**config.mk**
```make
export PLATFORM = ihp-sg13g2
export DESIGN_NAME = conv_result_writer
export DESIGN_NICKNAME = d
export VERILOG_FILES = /design/src/rtl/conv_pkg.sv /design/src/rtl/conv_result_fifo.sv /design/src/rtl/conv_result_writer.sv
export SDC_FILE = /design/constraint.sdc
export NUM_CORES = 1
export LEC_CHECK = 0
export BUFFER_PORTS_ARGS = -buffer_cell sg13g2_buf_4
export CORE_MARGIN = 30
export CORE_UTILIZATION = 54
export DETAILED_ROUTE_END_ITERATION = 16
export PLACE_DENSITY = 0.85
export SLEW_MARGIN = 20
export SYNTH_ARGS = -nofsm -noshare
export SYNTH_HDL_FRONTEND = slang
export SYNTH_SLANG_ARGS = --single-unit
```
**constraint.sdc**
```tcl
create_clock -name clk_i -period 3.45 [get_ports clk_i]
set_input_delay 0.69 -clock clk_i [delete_from_list [all_inputs] [get_ports clk_i]]
set_output_delay 0.69 -clock clk_i [all_outputs]
set_load 0.05 [all_outputs]
```
**src/rtl/conv_pkg.sv**
```systemverilog
// Shared constants, types and helpers for the convolution unit and its result writer.
package conv_pkg;

    localparam int unsigned XLEN = 32;

    localparam logic [6:0] OPC_CUSTOM0 = 7'b0001011;
    localparam logic [2:0] F3_SETBASE  = 3'b000;
    localparam logic [2:0] F3_SETSIZE  = 3'b001;
    localparam logic [2:0] F3_RUN      = 3'b010;
    localparam logic [2:0] F3_SETOUT   = 3'b011;

    typedef enum logic [1:0] {
        WR_IDLE,
        WR_ISSUE,
        WR_WAIT_ACK,
        WR_DONE
    } wr_state_e;

    typedef struct packed {
        logic [XLEN-1:0] addr;
        logic [XLEN-1:0] data;
    } lsu_store_t;

    // Word address of result idx; wraps modulo 2^32 by construction.
    function automatic logic [XLEN-1:0] store_addr(input logic [XLEN-1:0] base,
                                                   input logic [XLEN-1:0] idx);
        return base + (idx << 2);
    endfunction

endpackage

```
**src/rtl/conv_result_fifo.sv**
```systemverilog
// Synchronous result FIFO with a look-ahead read port for back-to-back draining.
module conv_result_fifo #(
    parameter int unsigned DEPTH = 8,
    parameter int unsigned WIDTH = 32
) (
    input  logic                     clk_i,
    input  logic                     rst_i,
    input  logic                     clear_i,
    input  logic                     push_i,
    input  logic [WIDTH-1:0]         data_i,
    input  logic                     pop_i,
    output logic [WIDTH-1:0]         head_c,
    output logic [WIDTH-1:0]         next_c,
    output logic                     full_c,
    output logic                     empty_c,
    output logic [$clog2(DEPTH):0]   count_o
);
    localparam int unsigned AW = $clog2(DEPTH);
    localparam int unsigned CW = AW + 1;

    logic [WIDTH-1:0] mem_q [DEPTH];
    logic [AW-1:0]    wr_ptr_q, wr_ptr_d;
    logic [AW-1:0]    rd_ptr_q, rd_ptr_d;
    logic [AW-1:0]    rd_next_c;
    logic [CW-1:0]    count_q, count_d;
    logic             do_push_c, do_pop_c;

    assign full_c    = (count_q == CW'(DEPTH));
    assign empty_c   = (count_q == '0);
    assign count_o   = count_q;
    assign rd_next_c = rd_ptr_q + AW'(1);
    assign head_c    = mem_q[rd_ptr_q];
    assign next_c    = mem_q[rd_next_c];

    always_comb begin
        do_push_c = push_i && !full_c;
        do_pop_c  = pop_i && !empty_c;
        wr_ptr_d  = wr_ptr_q;
        rd_ptr_d  = rd_ptr_q;
        count_d   = count_q;
        if (clear_i) begin
            wr_ptr_d = '0;
            rd_ptr_d = '0;
            count_d  = '0;
        end else begin
            if (do_push_c) wr_ptr_d = wr_ptr_q + AW'(1);
            if (do_pop_c)  rd_ptr_d = rd_next_c;
            count_d = count_q + CW'(do_push_c) - CW'(do_pop_c);
        end
    end

    always_ff @(posedge clk_i or posedge rst_i) begin
        if (rst_i) begin
            wr_ptr_q <= '0;
            rd_ptr_q <= '0;
            count_q  <= '0;
        end else begin
            wr_ptr_q <= wr_ptr_d;
            rd_ptr_q <= rd_ptr_d;
            count_q  <= count_d;
        end
    end

    // Storage needs no reset; validity is tracked by count_q.
    always_ff @(posedge clk_i) begin
        if (do_push_c && !clear_i) mem_q[wr_ptr_q] <= data_i;
    end

endmodule

```
**src/rtl/conv_result_writer.sv**
```systemverilog
// Buffers convolution results and drains them to memory as consecutive word stores.
module conv_result_writer
    import conv_pkg::*;
#(
    parameter int unsigned FIFO_DEPTH = 8,
    parameter int unsigned MAX_OUT    = 4096
) (
    input  logic        clk_i,
    input  logic        rst_i,
    input  logic        opcode_valid_i,
    input  logic [31:0] opcode_opcode_i,
    input  logic        opcode_invalid_i,
    input  logic [31:0] opcode_ra_operand_i,
    input  logic [31:0] opcode_rb_operand_i,
    input  logic        res_valid_i,
    input  logic [31:0] res_data_i,
    output logic        lsu_wr_o,
    output logic [31:0] lsu_addr_o,
    output logic [31:0] lsu_data_o,
    input  logic        lsu_req_ready_i,
    input  logic        lsu_ack_i,
    output logic        busy_o,
    output logic        done_o,
    output logic        overflow_o
);
    localparam int unsigned IDX_W = $clog2(MAX_OUT);
    localparam int unsigned CNT_W = $clog2(FIFO_DEPTH) + 1;

    wr_state_e        state_q, state_d;
    logic             armed_q, armed_d;
    logic [31:0]      out_base_q, out_base_d;
    logic [IDX_W-1:0] out_count_q, out_count_d;
    logic [IDX_W-1:0] wr_idx_q, wr_idx_d;
    logic [IDX_W-1:0] acc_cnt_q, acc_cnt_d;
    lsu_store_t       store_q, store_d;
    logic             lsu_wr_q, lsu_wr_d;
    logic             done_q, done_d;
    logic             overflow_q, overflow_d;

    logic             setout_c, push_c, pop_c;
    logic [IDX_W-1:0] wr_idx_inc_c;
    logic [31:0]      next_data_c;
    logic [31:0]      fifo_head_c, fifo_next_c;
    logic             fifo_full_c, fifo_empty_c;
    logic [CNT_W-1:0] fifo_count;
    logic             unused_c;

    assign unused_c = ^{opcode_opcode_i[31:15], opcode_opcode_i[11:7],
                        opcode_rb_operand_i[31:IDX_W]};

    conv_result_fifo #(
        .DEPTH (FIFO_DEPTH),
        .WIDTH (32)
    ) u_fifo (
        .clk_i   (clk_i),
        .rst_i   (rst_i),
        .clear_i (setout_c),
        .push_i  (push_c),
        .data_i  (res_data_i),
        .pop_i   (pop_c),
        .head_c  (fifo_head_c),
        .next_c  (fifo_next_c),
        .full_c  (fifo_full_c),
        .empty_c (fifo_empty_c),
        .count_o (fifo_count)
    );

    always_comb begin
        state_d     = state_q;
        armed_d     = armed_q;
        out_base_d  = out_base_q;
        out_count_d = out_count_q;
        wr_idx_d    = wr_idx_q;
        acc_cnt_d   = acc_cnt_q;
        store_d     = store_q;
        lsu_wr_d    = lsu_wr_q;
        done_d      = 1'b0;
        overflow_d  = overflow_q;
        pop_c       = 1'b0;

        setout_c = opcode_valid_i && !opcode_invalid_i && !armed_q
                   && (opcode_opcode_i[6:0] == OPC_CUSTOM0)
                   && (opcode_opcode_i[14:12] == F3_SETOUT);
        push_c   = res_valid_i && armed_q && !fifo_full_c && (acc_cnt_q < out_count_q);
        wr_idx_inc_c = wr_idx_q + IDX_W'(1);
        // A result pushed while only one entry remains becomes the next head directly.
        next_data_c  = (fifo_count > CNT_W'(1)) ? fifo_next_c : res_data_i;

        if (setout_c) begin
            out_base_d  = opcode_ra_operand_i;
            out_count_d = opcode_rb_operand_i[IDX_W-1:0];
            wr_idx_d    = '0;
            acc_cnt_d   = '0;
            overflow_d  = 1'b0;
            armed_d     = (opcode_rb_operand_i[IDX_W-1:0] != '0);
        end else begin
            if (push_c) acc_cnt_d = acc_cnt_q + IDX_W'(1);
            if (res_valid_i && armed_q && !push_c) overflow_d = 1'b1;
        end

        case (state_q)
            WR_IDLE: begin
                if (armed_q && !fifo_empty_c) begin
                    state_d       = WR_ISSUE;
                    lsu_wr_d      = 1'b1;
                    store_d.addr  = store_addr(out_base_q, 32'(wr_idx_q));
                    store_d.data  = fifo_head_c;
                end
            end
            WR_ISSUE: begin
                if (lsu_req_ready_i) begin
                    state_d  = WR_WAIT_ACK;
                    lsu_wr_d = 1'b0;
                end
            end
            WR_WAIT_ACK: begin
                if (lsu_ack_i) begin
                    pop_c    = 1'b1;
                    wr_idx_d = wr_idx_inc_c;
                    if (wr_idx_inc_c == out_count_q) begin
                        state_d = WR_DONE;
                        done_d  = 1'b1;
                    end else if ((fifo_count > CNT_W'(1)) || push_c) begin
                        state_d      = WR_ISSUE;
                        lsu_wr_d     = 1'b1;
                        store_d.addr = store_addr(out_base_q, 32'(wr_idx_inc_c));
                        store_d.data = next_data_c;
                    end else begin
                        state_d = WR_IDLE;
                    end
                end
            end
            WR_DONE: begin
                state_d = WR_IDLE;
                armed_d = 1'b0;
            end
            default: state_d = WR_IDLE;
        endcase
    end

    always_ff @(posedge clk_i or posedge rst_i) begin
        if (rst_i) begin
            state_q     <= WR_IDLE;
            armed_q     <= 1'b0;
            out_base_q  <= '0;
            out_count_q <= '0;
            wr_idx_q    <= '0;
            acc_cnt_q   <= '0;
            store_q     <= '0;
            lsu_wr_q    <= 1'b0;
            done_q      <= 1'b0;
            overflow_q  <= 1'b0;
        end else begin
            state_q     <= state_d;
            armed_q     <= armed_d;
            out_base_q  <= out_base_d;
            out_count_q <= out_count_d;
            wr_idx_q    <= wr_idx_d;
            acc_cnt_q   <= acc_cnt_d;
            store_q     <= store_d;
            lsu_wr_q    <= lsu_wr_d;
            done_q      <= done_d;
            overflow_q  <= overflow_d;
        end
    end

    assign lsu_wr_o   = lsu_wr_q;
    assign lsu_addr_o = store_q.addr;
    assign lsu_data_o = store_q.data;
    assign busy_o     = armed_q;
    assign done_o     = done_q;
    assign overflow_o = overflow_q;

endmodule

```
* Word-level counts from Yosys, hierarchy flattened
Memories as Yosys holds them, arrays and structs flattened.
Index checks and enable logic that the tools add are counted.
** Word-level totals
- Flip-flop bits (word level) :: 148
- RAM bits :: 256
- Output and inout bits :: 68
- Memories :: 1
** Cells by class
- $add $sub $neg :: 8
- $lt $le $gt $ge :: 2
- Equal/unequal tests :: 12
- Muxes and demuxes :: 39
- Reductions and logical operators :: 32
** Memories
- u_fifo.mem_q :: words 8, width 32, read ports 2, clocked after Yosys merged registers in 0, write ports 1, line conv_result_fifo.sv:21 : logic [WIDTH-1:0] mem_q [DEPTH];
** Operators by type and width (count)
- 64-bit two-way mux :: 4
- 64-bit one-hot mux with 2 select lines :: 1
- 32-bit by 14-bit adder with 32-bit output :: 2
- 12-bit two-way mux :: 5
- 32-bit two-way mux :: 1
- 12-bit by 1-bit adder with 12-bit output, second input constant :: 2
- 1-bit two-way mux :: 17
- 12-bit equality test :: 1
- 1-bit logical AND :: 12
- 12-bit less-than comparator :: 1
- 3-bit two-way mux :: 4
- 12-bit nonzero test :: 1
- 2-bit nonzero test :: 6
- 2-bit != test, second input constant :: 5
- 2-bit two-way mux :: 4
- 2-bit one-hot mux with 4 select lines :: 1
- 7-bit by 4-bit equality test with 1-bit output, second input constant :: 1
- 3-bit by 1-bit adder with 3-bit output, second input constant :: 2
- 1-bit zero test :: 6
- 6-bit AND reduction :: 1
- 5-bit AND reduction :: 1
- 4-bit by 1-bit adder with 4-bit output :: 1
- 2-bit equality test, second input constant :: 2
- 4-bit equality test, second input constant :: 1
- 11 further kinds :: 11

* Longest topological paths before layout
Gate-level depths: netlist of run 1.
- Depth in word-level cells :: 9
- Depth in mapped cells :: 18
- Depth with buffers taken out :: 11

* Modules after synthesis
A second synthesis of run 1 with hierarchy kept.
** Unflattened totals
- Cells, all modules :: 1885
- Area total of the unflattened synthesis :: 40789.2 µm²
** Modules (own cells, without submodules)
- conv_result_fifo :: instances 1, cells an instance 969, area an instance 26023.8 µm²
- conv_result_writer :: instances 1, cells an instance 916, area an instance 14765.4 µm²

* Least setup slack after synthesis of run 1
No wires, ideal clock.
- Path type :: reg2reg
- Start point :: register wr_idx_q[5]
- End point :: register store_q, in the netlist lsu_addr_o[31]
- Setup time :: 0.120 ns
- Arrival time :: 2.040 ns
- Required time :: 3.330 ns
- Setup slack :: 1.289 ns
- Stages on the path, launching flop included :: 18
- Path buffers :: 6
- Cell sequence :: dfrbpq_1 -> buf_16 -> nand4_1 -> buf_4 -> or3_1 -> buf_4 -> a221oi_1 -> nand3_1 -> a221oi_1 -> a22oi_1 -> buf_4 -> nor2_2 -> a221oi_1 -> buf_8 -> or2_1 -> buf_4 -> or4_1 -> nand3_1
** On the way
- Cells in the longest elaborated chain, start to end :: 6
- Elaborated cells on any way between the ends :: 11
- Classes of those cells :: add/sub: 3; eq/ne: 2; mux: 5; reduce/logical: 1
** RTL lines
- start, declared :: line conv_result_writer.sv:33 : logic [IDX_W-1:0] wr_idx_q, wr_idx_d;
- start signal, assigned :: line conv_result_writer.sv:158 : wr_idx_q <= wr_idx_d;
- 12-bit by 1-bit adder with 12-bit output :: line conv_result_writer.sv:85 : wr_idx_inc_c = wr_idx_q + IDX_W'(1);
- 32-bit by 14-bit adder with 32-bit output :: line conv_pkg.sv:27 : return base + (idx << 2);
- 64-bit two-way mux :: line conv_result_writer.sv:123 : end else if ((fifo_count > CNT_W'(1)) || push_c) begin
- 64-bit two-way mux :: line conv_result_writer.sv:120 : if (wr_idx_inc_c == out_count_q) begin
- 64-bit two-way mux :: line conv_result_writer.sv:117 : if (lsu_ack_i) begin
- 64-bit one-hot mux with 2 select lines :: line conv_result_writer.sv:101 : case (state_q)
- end signal, assigned :: line conv_result_writer.sv:160 : store_q <= store_d;
- end, declared :: line conv_result_writer.sv:35 : lsu_store_t store_q, store_d;
Several ways; a longest one is shown, not always the timed one. The select of a mux whose other input is x is not followed.
A chain may end at the register's enable or synchronous reset.

* Final worst setup path of run 1
- Start point :: register wr_idx_q[2]
- End point :: register store_q, in the netlist lsu_addr_o[16]
The elaborated chain is that of the path after synthesis.

==> reports/qor.txt, run 1 <==
Outcome: finished, final reports clean
Worst Tran Pin Value: 0.787 ns
Total CTS buffers: 60
Combinational Power Share: 7.5%
Total number of vias: 15600
CP required: 3.66 ns
Die Span Y: 332 µm
Hpwl dp: 57500 µm
Pins over their fanout limit: 0
Seq/Total Area, Yosys: 49.4%
Final period util: 88.7%
N_diodes: 0
DR vias/cell: 6.41
Final hold vios: 0
1st-iter DRT viols: 916
Largest net degree at the start of global routing: 9
Crit Path Max Fanout: 8
Place WS: 0.522 ns
Final Net Count: 2559
Drt wl/cell: 31.0 µm
Initial antenna violation count: 0
Die area: 111000 µm²
Clock root buffer: buf_8
Yosys top cell by area: dfrbpq_1
Setup TNS: 0 ns
VDD IR max: 4910 µV
RSZ-0062 raised after global routing: false
Gpl congestion: 0.572
Psw: 1.93 mW
# setup viols final: 0
Post-Synthesis Cells: 1934
DR pass1 iterations: 4
Fin crit period: 3.06 ns
Final core occ: 63.2%
Placed Instances: 2362
CTS tree: done
Internal power: 9.42 mW
Max Cap Violations: 0
Worst setup path startpoint: wr_idx_q[2]
Post-Synthesis Cell Area: 40100 µm²
P per Cell Area: 243 nW/µm²
Worst path arrival time: 3.27 ns
Die W: 332 µm
# clock sinks: 404
Clk buf depth: 3
Avg Inst Size Synth: 20.7 µm²
Critical path class: flip-flop to flip-flop
DRC errors left: 0
FF+latch count, synth: 404
# rows: 72
Yosys Warn Count: 1
P_leak: 2050 nW
Yosys cell types: 36
Vias in the first global route: 16100
HP Class: flip-flop to flip-flop
Clock power share: 34.3%
Max Fclk: 327 MHz
Worst Clk Skew: 0.0138 ns
Post-CTS Setup Repair Bufs: 0
Tap cells: 0
Cts repair resizes: 0
Flop pwr share: 58.2%
Wire length on Metal2: 40500 µm
Port Buffer Count: 160
Share of layout cells above drive strength 1: 10.3%
Fin. max-slew vios: 0
Total track usage: 8.71%
# IOs: 203
Clock latency on the worst-skew pair: 0.36 ns
CTS H-tree depth: 3
Reg clk slew, reported paths: 0.03 ns
Global-route wire length before repair: 116000 µm
Grt total ovfl: 0
Rel. slew slack: 68.6%
Area delta synth->final: 16.8%
Non-filler cells, final: 2428
WL Metal4: 1900 µm
Final wirelength: 75300 µm
Most area-consuming cells after synthesis: dfrbpq_1, mux2_1, mux4_1, buf_1, o21ai_1
Final antenna-violating net count: 0
Final worst slack: 0.391 ns
Main synth FF type: dfrbpq_1
Setup crit start kind: flip-flop
Core area: 74100 µm²
CTS Hold Bufs: 0
Sw frac: 17.0%
Crit. End Element: flip-flop
Area share of the largest cell type after synthesis: 49.4%
Hold_sp: lsu_data_o[24]
Metal3 Wirelength: 32900 µm
Reg-to-Reg Start: wr_idx_q[2]
Initial core utilization: 54.1%
-- state kept, by name, summed over array words and instances, names as in the netlist, 4 cells and up --
register,cells
lsu_addr_o,32
acc_cnt_q,12
wr_idx_q,12
out_count_q,12
lsu_data_o,32
out_base_q,32
u_fifo.mem_q,256
u_fifo.count_o,4
-- cell usage in the layout (no fill, tap or decap), types with 5 or more instances in the layout --
cell type and instances:
nor2b_1 47, inv_1 38, mux2_1 480, or2_1 6, buf_16 56, nand3_1 22, nand4_1 16, o21ai_1 128
buf_1 224, dfrbpq_1 404, buf_2 8, a21oi_1 64, nand3b_1 7, tiehi 256, nand2_1 121, a21o_1 12
buf_8 9, and2_1 14, nor4_2 6, a22oi_1 11, or3_1 5, xnor2_1 61, nand2b_1 16, mux4_1 64
nor4_1 11, buf_4 161, nor3_2 6, nor2_1 89, nor3_1 48, or4_1 7, a221oi_1 10, xor2_1 10
-- critical path, stage by stage, from the launching register on --
cell      delay (ns)
dfrbpq_1        0.26
nand4_1         0.12
buf_1           0.16
nor4_1          0.39
a221oi_1        0.19
a21oi_2         0.11
a221oi_1        0.11
a22oi_1         0.30
o21ai_1         0.12
a221oi_1        0.57
buf_1           0.27
nor2_2          0.07
xnor2_1         0.12
o21ai_1         0.12
-- layout make-up --
class / instances / area, µm²
repair buffers: 393 / 4040
clock buffers: 65 / 2750
fillers: 3352 / 27300
multi-input cells: 1271 / 18200
flip-flops and latches: 404 / 19800
clock inverters: 1 / 10.9
tie cells: 256 / 1860
inverters: 38 / 207
-- kinds of logic after synthesis --
kind of cell	Yosys count	share of synthesized area [%]
mux	544	27.8
simple gates	430	9.49
flops	404	49.4
buf+inv	258	5.33
compound gates	226	5.42
xor+xnor	71	2.57
other cells	1	0.0181
-- worst paths after layout --
check / end / slack, ns / depth (start not counted)
max reg2reg: lsu_addr_o[16] / 0.39 / 13
max: lsu_addr_o[16] / 0.39 / 13
min in group asynchronous: lsu_addr_o[28] / 0.75 / 2
min: lsu_data_o[24] / 0.28 / 2
max in group asynchronous: lsu_data_o[12] / 1.91 / 5
min reg2reg: lsu_data_o[24] / 0.28 / 2
-- cells in the mapped netlist, types with 16 or more instances --
cell type / n
nor2_1: 89
mux4_1: 64
buf_4: 17
nand3_1: 22
xnor2_1: 61
nand2_1: 121
nor2b_1: 47
nor3_1: 48
buf_2: 37
mux2_1: 480
a21oi_1: 64
o21ai_1: 128
nand2b_1: 16
inv_1: 38
nand4_1: 16
dfrbpq_1: 404
buf_1: 160
-- stage by stage --
step | area (µm²) | hold slack, ns | power (mW)
after floorplan | 41900 | 0.274 | 7.20
after detailed placement | 44000 | 0.279 | 7.50
after CTS | 46800 | 0.287 | 11.4
after global routing | 46800 | 0.297 | 11.6
final | 46800 | 0.284 | 11.4
after global placement | 44000 | 0.274 | 7.48
-- power by group through the flow --
| stage | combinational, mW | sequential, mW | clock, mW |
|---|---|---|---|
| 2_1_floorplan | 0.398 | 6.80 | 0 |
| 6_report | 0.850 | 6.61 | 3.90 |
| 3_5_place_dp | 0.842 | 6.66 | 0 |
| 3_3_place_gp | 0.827 | 6.65 | 0 |
| 5_1_grt | 0.919 | 6.62 | 4.07 |
| 4_1_cts | 0.849 | 6.61 | 3.91 |
-- layer usage --
metal | GRT usage [%] | up-vias | share of wire, %
Metal1 | - | 7923 | -
Metal5 | 0 | - | 0.0093
Metal4 | 0.118 | 4 | 2.5
Metal2 | 21.8 | 7307 | 54
Metal3 | 13.7 | 339 | 44
(Power assumes the default switching activity.)
==> run 2, diff against run 1 <==
--- a/config.mk
+++ b/config.mk
@@ -6,7 +6,7 @@
 export NUM_CORES = 1
 export LEC_CHECK = 0
 export BUFFER_PORTS_ARGS = -buffer_cell sg13g2_buf_4
-export CORE_MARGIN = 30
+export CORE_MARGIN = 25
 export CORE_UTILIZATION = 54
 export DETAILED_ROUTE_END_ITERATION = 16
 export PLACE_DENSITY = 0.85
==> constraint.sdc (replaced) <==
create_clock -name clk_i -period 2.48 [get_ports clk_i]
set_input_delay 0.496 -clock clk_i [delete_from_list [all_inputs] [get_ports clk_i]]
set_output_delay 0.496 -clock clk_i [all_outputs]
set_load 0.05 [all_outputs]
==> run 2 against run 1 <==
- clock skew shrank 0.0044 ns
- critical path depth grew 3
- worst setup slack lost 0.30 ns
- largest power group unchanged
==> reports/qor.txt, run 2 (synthesized netlist as in run 1, its figures left out) <==
CP max stage cell: dfrbpq_1
Top reg by flops: u_fifo.mem_q
# setup viols final: 0 (unchanged)
# IOs: 203 (unchanged)
P per Cell Area: 334 nW/µm² (+38%)
Hold WS: 0.286 ns (+0.00128 ns)
Grt total ovfl: 0 (unchanged)
Placed Instances: 2396 (+1.4%)
Final wirelength: 77700 µm (+3.1%)
Place WS: 0.111 ns (-0.411 ns)
Outcome: finished, final reports clean
Die area: 104000 µm² (-5.9%)
Core area: 72900 µm² (-1.6%)
Final worst slack: 0.0949 ns (-0.296 ns)
CTS H-tree depth: 3 (unchanged)
VDD IR max: 5790 µV (+18%)
Final antenna-violating net count: 0 (unchanged)
Max Fclk: 419 MHz (+28%)
Clock root buffer: buf_8
Total track usage: 9.61% (+0.91 points)
P_leak: 1960 nW (-4.3%)
Total CTS buffers: 60 (unchanged)
Most frequent CP cell: a221oi_1
Worst Tran Pin Value: 0.575 ns (-0.211 ns)
Worst path arrival time: 2.61 ns (-0.66 ns)
Commonest cells after routing, fill and taps aside: mux2_1, dfrbpq_1, tiehi
Final hold vios: 0 (unchanged)
N_diodes: 0 (unchanged)
Setup TNS: 0 ns (unchanged)
Non-filler cells, final: 2472 (+1.8%)
Pins over their fanout limit: 0 (unchanged)
Drt wl/cell: 31.4 µm (+1.3%)
Clock latency on the worst-skew pair: 0.35 ns (about the same)
Wire length on Metal2: 41400 µm (+2.3%)
1st-iter DRT viols: 916 (unchanged)
Initial core utilization: 55.0% (+0.86 points)
# clock sinks: 404 (unchanged)
Gpl congestion: 0.569 (-0.45%)
Reg clk slew, reported paths: 0.03 ns (about the same)
Port Buffer Count: 160 (unchanged)
Tap cells: 0 (unchanged)
HP Class: flip-flop to flip-flop
Fin. max-slew vios: 0 (unchanged)
Critical path cell sequence: nand4_1 > buf_2 > or3_1 > buf_1 > a221oi_1 > nand3_1 > a221oi_1 > a22oi_1 > buf_8 > nor2_2 > a221oi_1 > buf_4 > buf_1 > nor4_2 > xnor2_1 > o21ai_1
Largest net degree at the start of global routing: 9 (unchanged)
Die Span Y: 322 µm (-3.0%)
DRC errors left: 0 (unchanged)
Max Cap Violations: 0 (unchanged)
Crit Path Max Fanout: 7 (-1)
Final period util: 96.2% (+7.5 points)
Critical path class: flip-flop to flip-flop
Global-route wire length before repair: 119000 µm (+2.8%)
CP required: 2.70 ns (-0.96 ns)
DR pass1 iterations: 4 (unchanged)
CP max stage delay: 0.24 ns (-0.33 ns)
Crit. End Element: flip-flop
Top delay family on crit path: simple AND/OR/NAND/NOR gates
Final Net Count: 2603 (+1.7%)
# rows: 71 (-1.4%)
Hpwl dp: 58700 µm (+2.0%)
Area delta synth->final: 18.2%
WL Metal4: 2510 µm (+32%)
Setup crit start kind: flip-flop
Commonest non-fill, non-tap cell in the layout: mux2_1
WP buf/inv: 5 (+3)
Initial antenna violation count: 0 (unchanged)
CTS Hold Bufs: 0 (unchanged)
Total number of vias: 15900 (+2.0%)
CTS tree: done
Share of layout cells above drive strength 1: 11.9% (+1.6 points)
Final core occ: 65.0% (+1.8 points)
Rel. slew slack: 77.1% (+8.4 points)
Max FFs per register: 256 (unchanged)
DR vias/cell: 6.43 (+0.19%)
Die W: 322 µm (-3.0%)
Vias in the first global route: 16500 (+2.8%)
Fin crit period: 2.39 ns (-0.674 ns)
Clk buf depth: 3 (unchanged)
Metal3 Wirelength: 33800 µm (+2.5%)
Worst Clk Skew: 0.00941 ns (-0.00440 ns)
-- run 2: cell types whose count changed in the layout (fill, tap and decap cells not counted), moves of 3 or more --
cell / before / now
buf_2: 8 / 34
buf_4: 161 / 167
buf_1: 224 / 227
buf_8: 9 / 18
-- run 2: report_power, final --
part / total, mW / internal, mW / switching [mW]
registers: 9.19 / 9.09 / 0.105
logic: 1.21 / 0.511 / 0.698
clock network: 5.43 / 3.53 / 1.90
total: 15.8 / 13.1 / 2.70
-- run 2: final timing paths --
check	slack, ns	cells after the start	startpoint	endpoint
max	0.09	16	wr_idx_q[5]	lsu_addr_o[22]
min	0.29	2	lsu_addr_o[11]	lsu_addr_o[11]
max reg2reg	0.09	16	wr_idx_q[5]	lsu_addr_o[22]
min reg2reg	0.29	2	lsu_addr_o[11]	lsu_addr_o[11]
max in group asynchronous	1.41	6	rst_i	lsu_data_o[30]
min in group asynchronous	0.48	3	rst_i	out_base_q[29]
-- run 2: layout make-up --
type | count | area (µm²)
Clock buffer | 65 | 2750
Clock inverter | 1 | 10.9
Fill cell | 3206 | 25500
Inverter | 38 | 209
Multi-Input combinational cell | 1271 | 18200
Sequential cell | 404 | 19800
Tie cell | 256 | 1860
Timing Repair Buffer | 437 | 4590
-- run 2: worst register-to-register path, delay by kind of cell, from the launching register on --
kind | cells | stage delay [ns]
XOR/XNOR | 1 | 0.12
buffers and inverters | 5 | 0.57
flip-flops | 1 | 0.24
AO/OA/AOI/OAI | 5 | 0.64
AND/OR/NAND/NOR | 5 | 0.70
-- run 2: per-layer routing --
layer	GRT usage [%]	part of all wire (%)	vias to the layer above
Metal1	-	-	8024
Metal2	24.5	53	7436
Metal3	14.8	43	421
Metal4	0.131	3.2	4
Metal5	0	0.015	-
-- run 2: stage by stage --
step	power, mW	instance area, µm²
global route	16.2	47400
finish	15.8	47400
detailed placement	10.5	44500
global placement	10.4	44500
floorplan	10.0	41900
CTS	15.8	47300
-- run 2: repair_timing --
item / in CTS / in global routing
gates resized for setup: 0 / 7
setup buffers: 0 / 10
setup endpoints to repair: 0 / 61
==> run 3, diff against run 2 <==
--- a/config.mk
+++ b/config.mk
@@ -6,10 +6,11 @@
 export NUM_CORES = 1
 export LEC_CHECK = 0
 export BUFFER_PORTS_ARGS = -buffer_cell sg13g2_buf_4
+export CORE_ASPECT_RATIO = 1.5
 export CORE_MARGIN = 25
 export CORE_UTILIZATION = 54
 export DETAILED_ROUTE_END_ITERATION = 16
-export PLACE_DENSITY = 0.85
+export PLACE_DENSITY = 0.8
 export SLEW_MARGIN = 20
 export SYNTH_ARGS = -nofsm -noshare
 export SYNTH_HDL_FRONTEND = slang
==> run 3 against run 2 <==
- global-route usage down 0.23 points
- clock skew shrank 0.0026 ns
- core utilization up 0.059 points
- sequential share of layout area about the same
- design area increased by 0.11%
- worst setup slack improved by 0.072 ns
- sequential power about the same
- clock power rose by 5.9%
- count of clock-buffer cells in the layout is the same
- power rose by 1.9%
- critical endpoint is now lsu_addr_o[29]
- largest cell class unchanged
==> reports/qor.txt, run 3 (synthesized netlist as in run 1, its figures left out) <==
Setup crit start kind: flip-flop
VDD IR max: 9480 µV (+64%)
Grt total ovfl: 0 (unchanged)
Final period util: 93.3% (-2.9 points)
Fin crit period: 2.31 ns (-0.0721 ns)
Total CTS buffers: 60 (unchanged)
Clock latency on the worst-skew pair: 0.29 ns (-0.06 ns)
Initial antenna violation count: 0 (unchanged)
Critical path class: flip-flop to flip-flop
Design area: 47400 µm² (+0.11%)
Psw: 2.73 mW (+1.1%)
DR vias/cell: 6.34 (-1.3%)
WL Metal4: 2390 µm (-5.0%)
Port Buffer Count: 160 (unchanged)
# clock sinks: 404 (unchanged)
Sw frac: 16.9% (-0.14 points)
Vias in the first global route: 16100 (-2.6%)
Final Net Count: 2590 (-0.50%)
Placed Instances: 2389 (-0.29%)
DRC errors left: 0 (unchanged)
Metal3 Wirelength: 31800 µm (-5.8%)
Area delta synth->final: 18.3%
Final hold vios: 0 (unchanged)
Worst Clk Skew: 0.00685 ns (-0.00256 ns)
CTS H-tree depth: 3 (unchanged)
Outcome: finished, final reports clean
CTS tree: done
Total number of vias: 15600 (-1.8%)
# setup viols final: 0 (unchanged)
Die area: 105000 µm² (+0.54%)
Rel. slew slack: 80.3% (+3.2 points)
Gpl congestion: 0.569 (about the same)
Share of layout cells above drive strength 1: 12.2% (+0.31 points)
Final core occ: 65.0% (about the same)
Max FFs per register: 256 (unchanged)
CTS Hold Bufs: 0 (unchanged)
Initial core utilization: 55.0% (about the same)
Flop pwr share: 57.0% (-1.1 points)
DR pass1 iterations: 5 (+1)
Hpwl dp: 58400 µm (-0.46%)
Core area: 72900 µm² (about the same)
Final wirelength: 76100 µm (-2.0%)
Clock power share: 35.6% (+1.3 points)
Fill count: 3299 (+2.9%)
Fin. max-slew vios: 0 (unchanged)
Tap cells: 0 (unchanged)
Crit. End Element: flip-flop
1st-iter DRT viols: 854 (-6.8%)
Worst path arrival time: 2.47 ns (-0.14 ns)
Largest net degree at the start of global routing: 9 (unchanged)
Crit Path Max Fanout: 8 (+1)
Max Fclk: 432 MHz (+3.1%)
Wire length on Metal2: 42000 µm (+1.3%)
Worst Tran Pin Value: 0.495 ns (-0.0802 ns)
# IOs: 203 (unchanged)
P per Cell Area: 340 nW/µm² (+1.8%)
CP required: 2.64 ns (-0.06 ns)
Commonest non-fill, non-tap cell in the layout: mux2_1
Pins over their fanout limit: 0 (unchanged)
Non-filler cells, final: 2459 (-0.53%)
Commonest cells after routing, fill and taps aside: mux2_1, dfrbpq_1, tiehi
DP Area: 44400 µm² (-0.23%)
Reg clk slew, reported paths: 0.03 ns (about the same)
Max Cap Violations: 0 (unchanged)
Combinational Power Share: 7.3% (-0.3 points)
P_leak: 1940 nW (-1.1%)
Drt wl/cell: 31.0 µm (-1.5%)
HP Class: flip-flop to flip-flop
Top reg by flops: u_fifo.mem_q
Die Span Y: 384 µm (+19%)
Total track usage: 9.38% (-0.23 points)
Internal power: 13.4 mW (+2.1%)
N_diodes: 0 (unchanged)
Global-route wire length before repair: 116000 µm (-2.8%)
Clock root buffer: buf_16
# rows: 87 (+23%)
Final antenna-violating net count: 0 (unchanged)
Clk buf depth: 3 (unchanged)
Die W: 272 µm (-16%)
run 3: cell types whose count changed in the layout (fill, tap and decap cells not counted):
| cell | change |
|---|---|
| dfrbpq_1 | -3 |
| dfrbpq_2 | +3 |
| buf_8 | -12 |
| buf_4 | -3 |
| buf_1 | -16 |
| buf_16 | +9 |
| nand2_2 | +1 |
| nor2b_1 | +1 |
| buf_2 | +9 |
| nor2b_2 | -1 |
| nand2_1 | -1 |
run 3: repair_timing:
action,CTS,global route
setup endpoints to repair,0,16
gates resized for setup,0,7
setup buffers,0,4
run 3: area by class of cell:
| cell class | count | area, µm² | share of cell area [%] |
|---|---|---|---|
| Clock buffer | 65 | 2950 | 6.22 |
| Tie cell | 256 | 1860 | 3.92 |
| Clock inverter | 1 | 10.9 | 0.0230 |
| Timing Repair Buffer | 424 | 4440 | 9.37 |
| Inverter | 38 | 209 | 0.440 |
| Multi-Input combinational cell | 1271 | 18200 | 38.3 |
| Sequential cell | 404 | 19800 | 41.7 |
run 3: critical path, stage by stage, from the launching register on:
cell	delay, ns
dfrbpq_1	0.22
nor2b_1	0.31
nand4_1	0.18
and3_1	0.12
a22oi_1	0.14
a221oi_1	0.13
a22oi_1	0.11
buf_4	0.13
o21ai_1	0.05
a221oi_1	0.24
buf_8	0.15
buf_1	0.13
nor3_2	0.07
xnor2_1	0.10
o21ai_1	0.09
run 3: final timing paths:
check	startpoint	end	slack, ns	cells past startpoint
worst max-delay path	state_q[1]	lsu_addr_o[29]	0.17	14
worst min-delay path	lsu_data_o[18]	lsu_data_o[18]	0.28	2
worst max register to register	state_q[1]	lsu_addr_o[29]	0.17	14
worst min register to register	lsu_data_o[18]	lsu_data_o[18]	0.28	2
max in group asynchronous	rst_i	lsu_data_o[11]	1.30	4
min in group asynchronous	rst_i	acc_cnt_q[0]	0.65	3
run 3: stage by stage:
stage	TNS (ns)	hold WS, ns	total power [mW]	setup slack (ns)
floorplan	0	0.274	10.0	0.319
global placement	0	0.274	10.4	0.165
detailed placement	0	0.278	10.4	0.0867
CTS	0	0.286	16.2	0.0658
global route	-0.00439	0.300	16.5	-0.00439
finish	0	0.281	16.1	0.167
run 3: power groups by stage:
stage | Clock [mW] | Sequential (mW) | Combinational (mW)
final | 5.75 | 9.20 | 1.19
after global routing | 6.00 | 9.21 | 1.29
after CTS | 5.78 | 9.20 | 1.18
after detailed placement | 0 | 9.27 | 1.18
after global placement | 0 | 9.26 | 1.15
after floorplan | 0 | 9.44 | 0.553
run 3: layer usage:
layer	share of wire [%]	global-route usage, %	vias to the layer above
Metal1	-	-	8007
Metal2	55	24.4	7244
Metal3	42	13.8	346
Metal4	3.1	0.260	0
Metal5	0	0	-
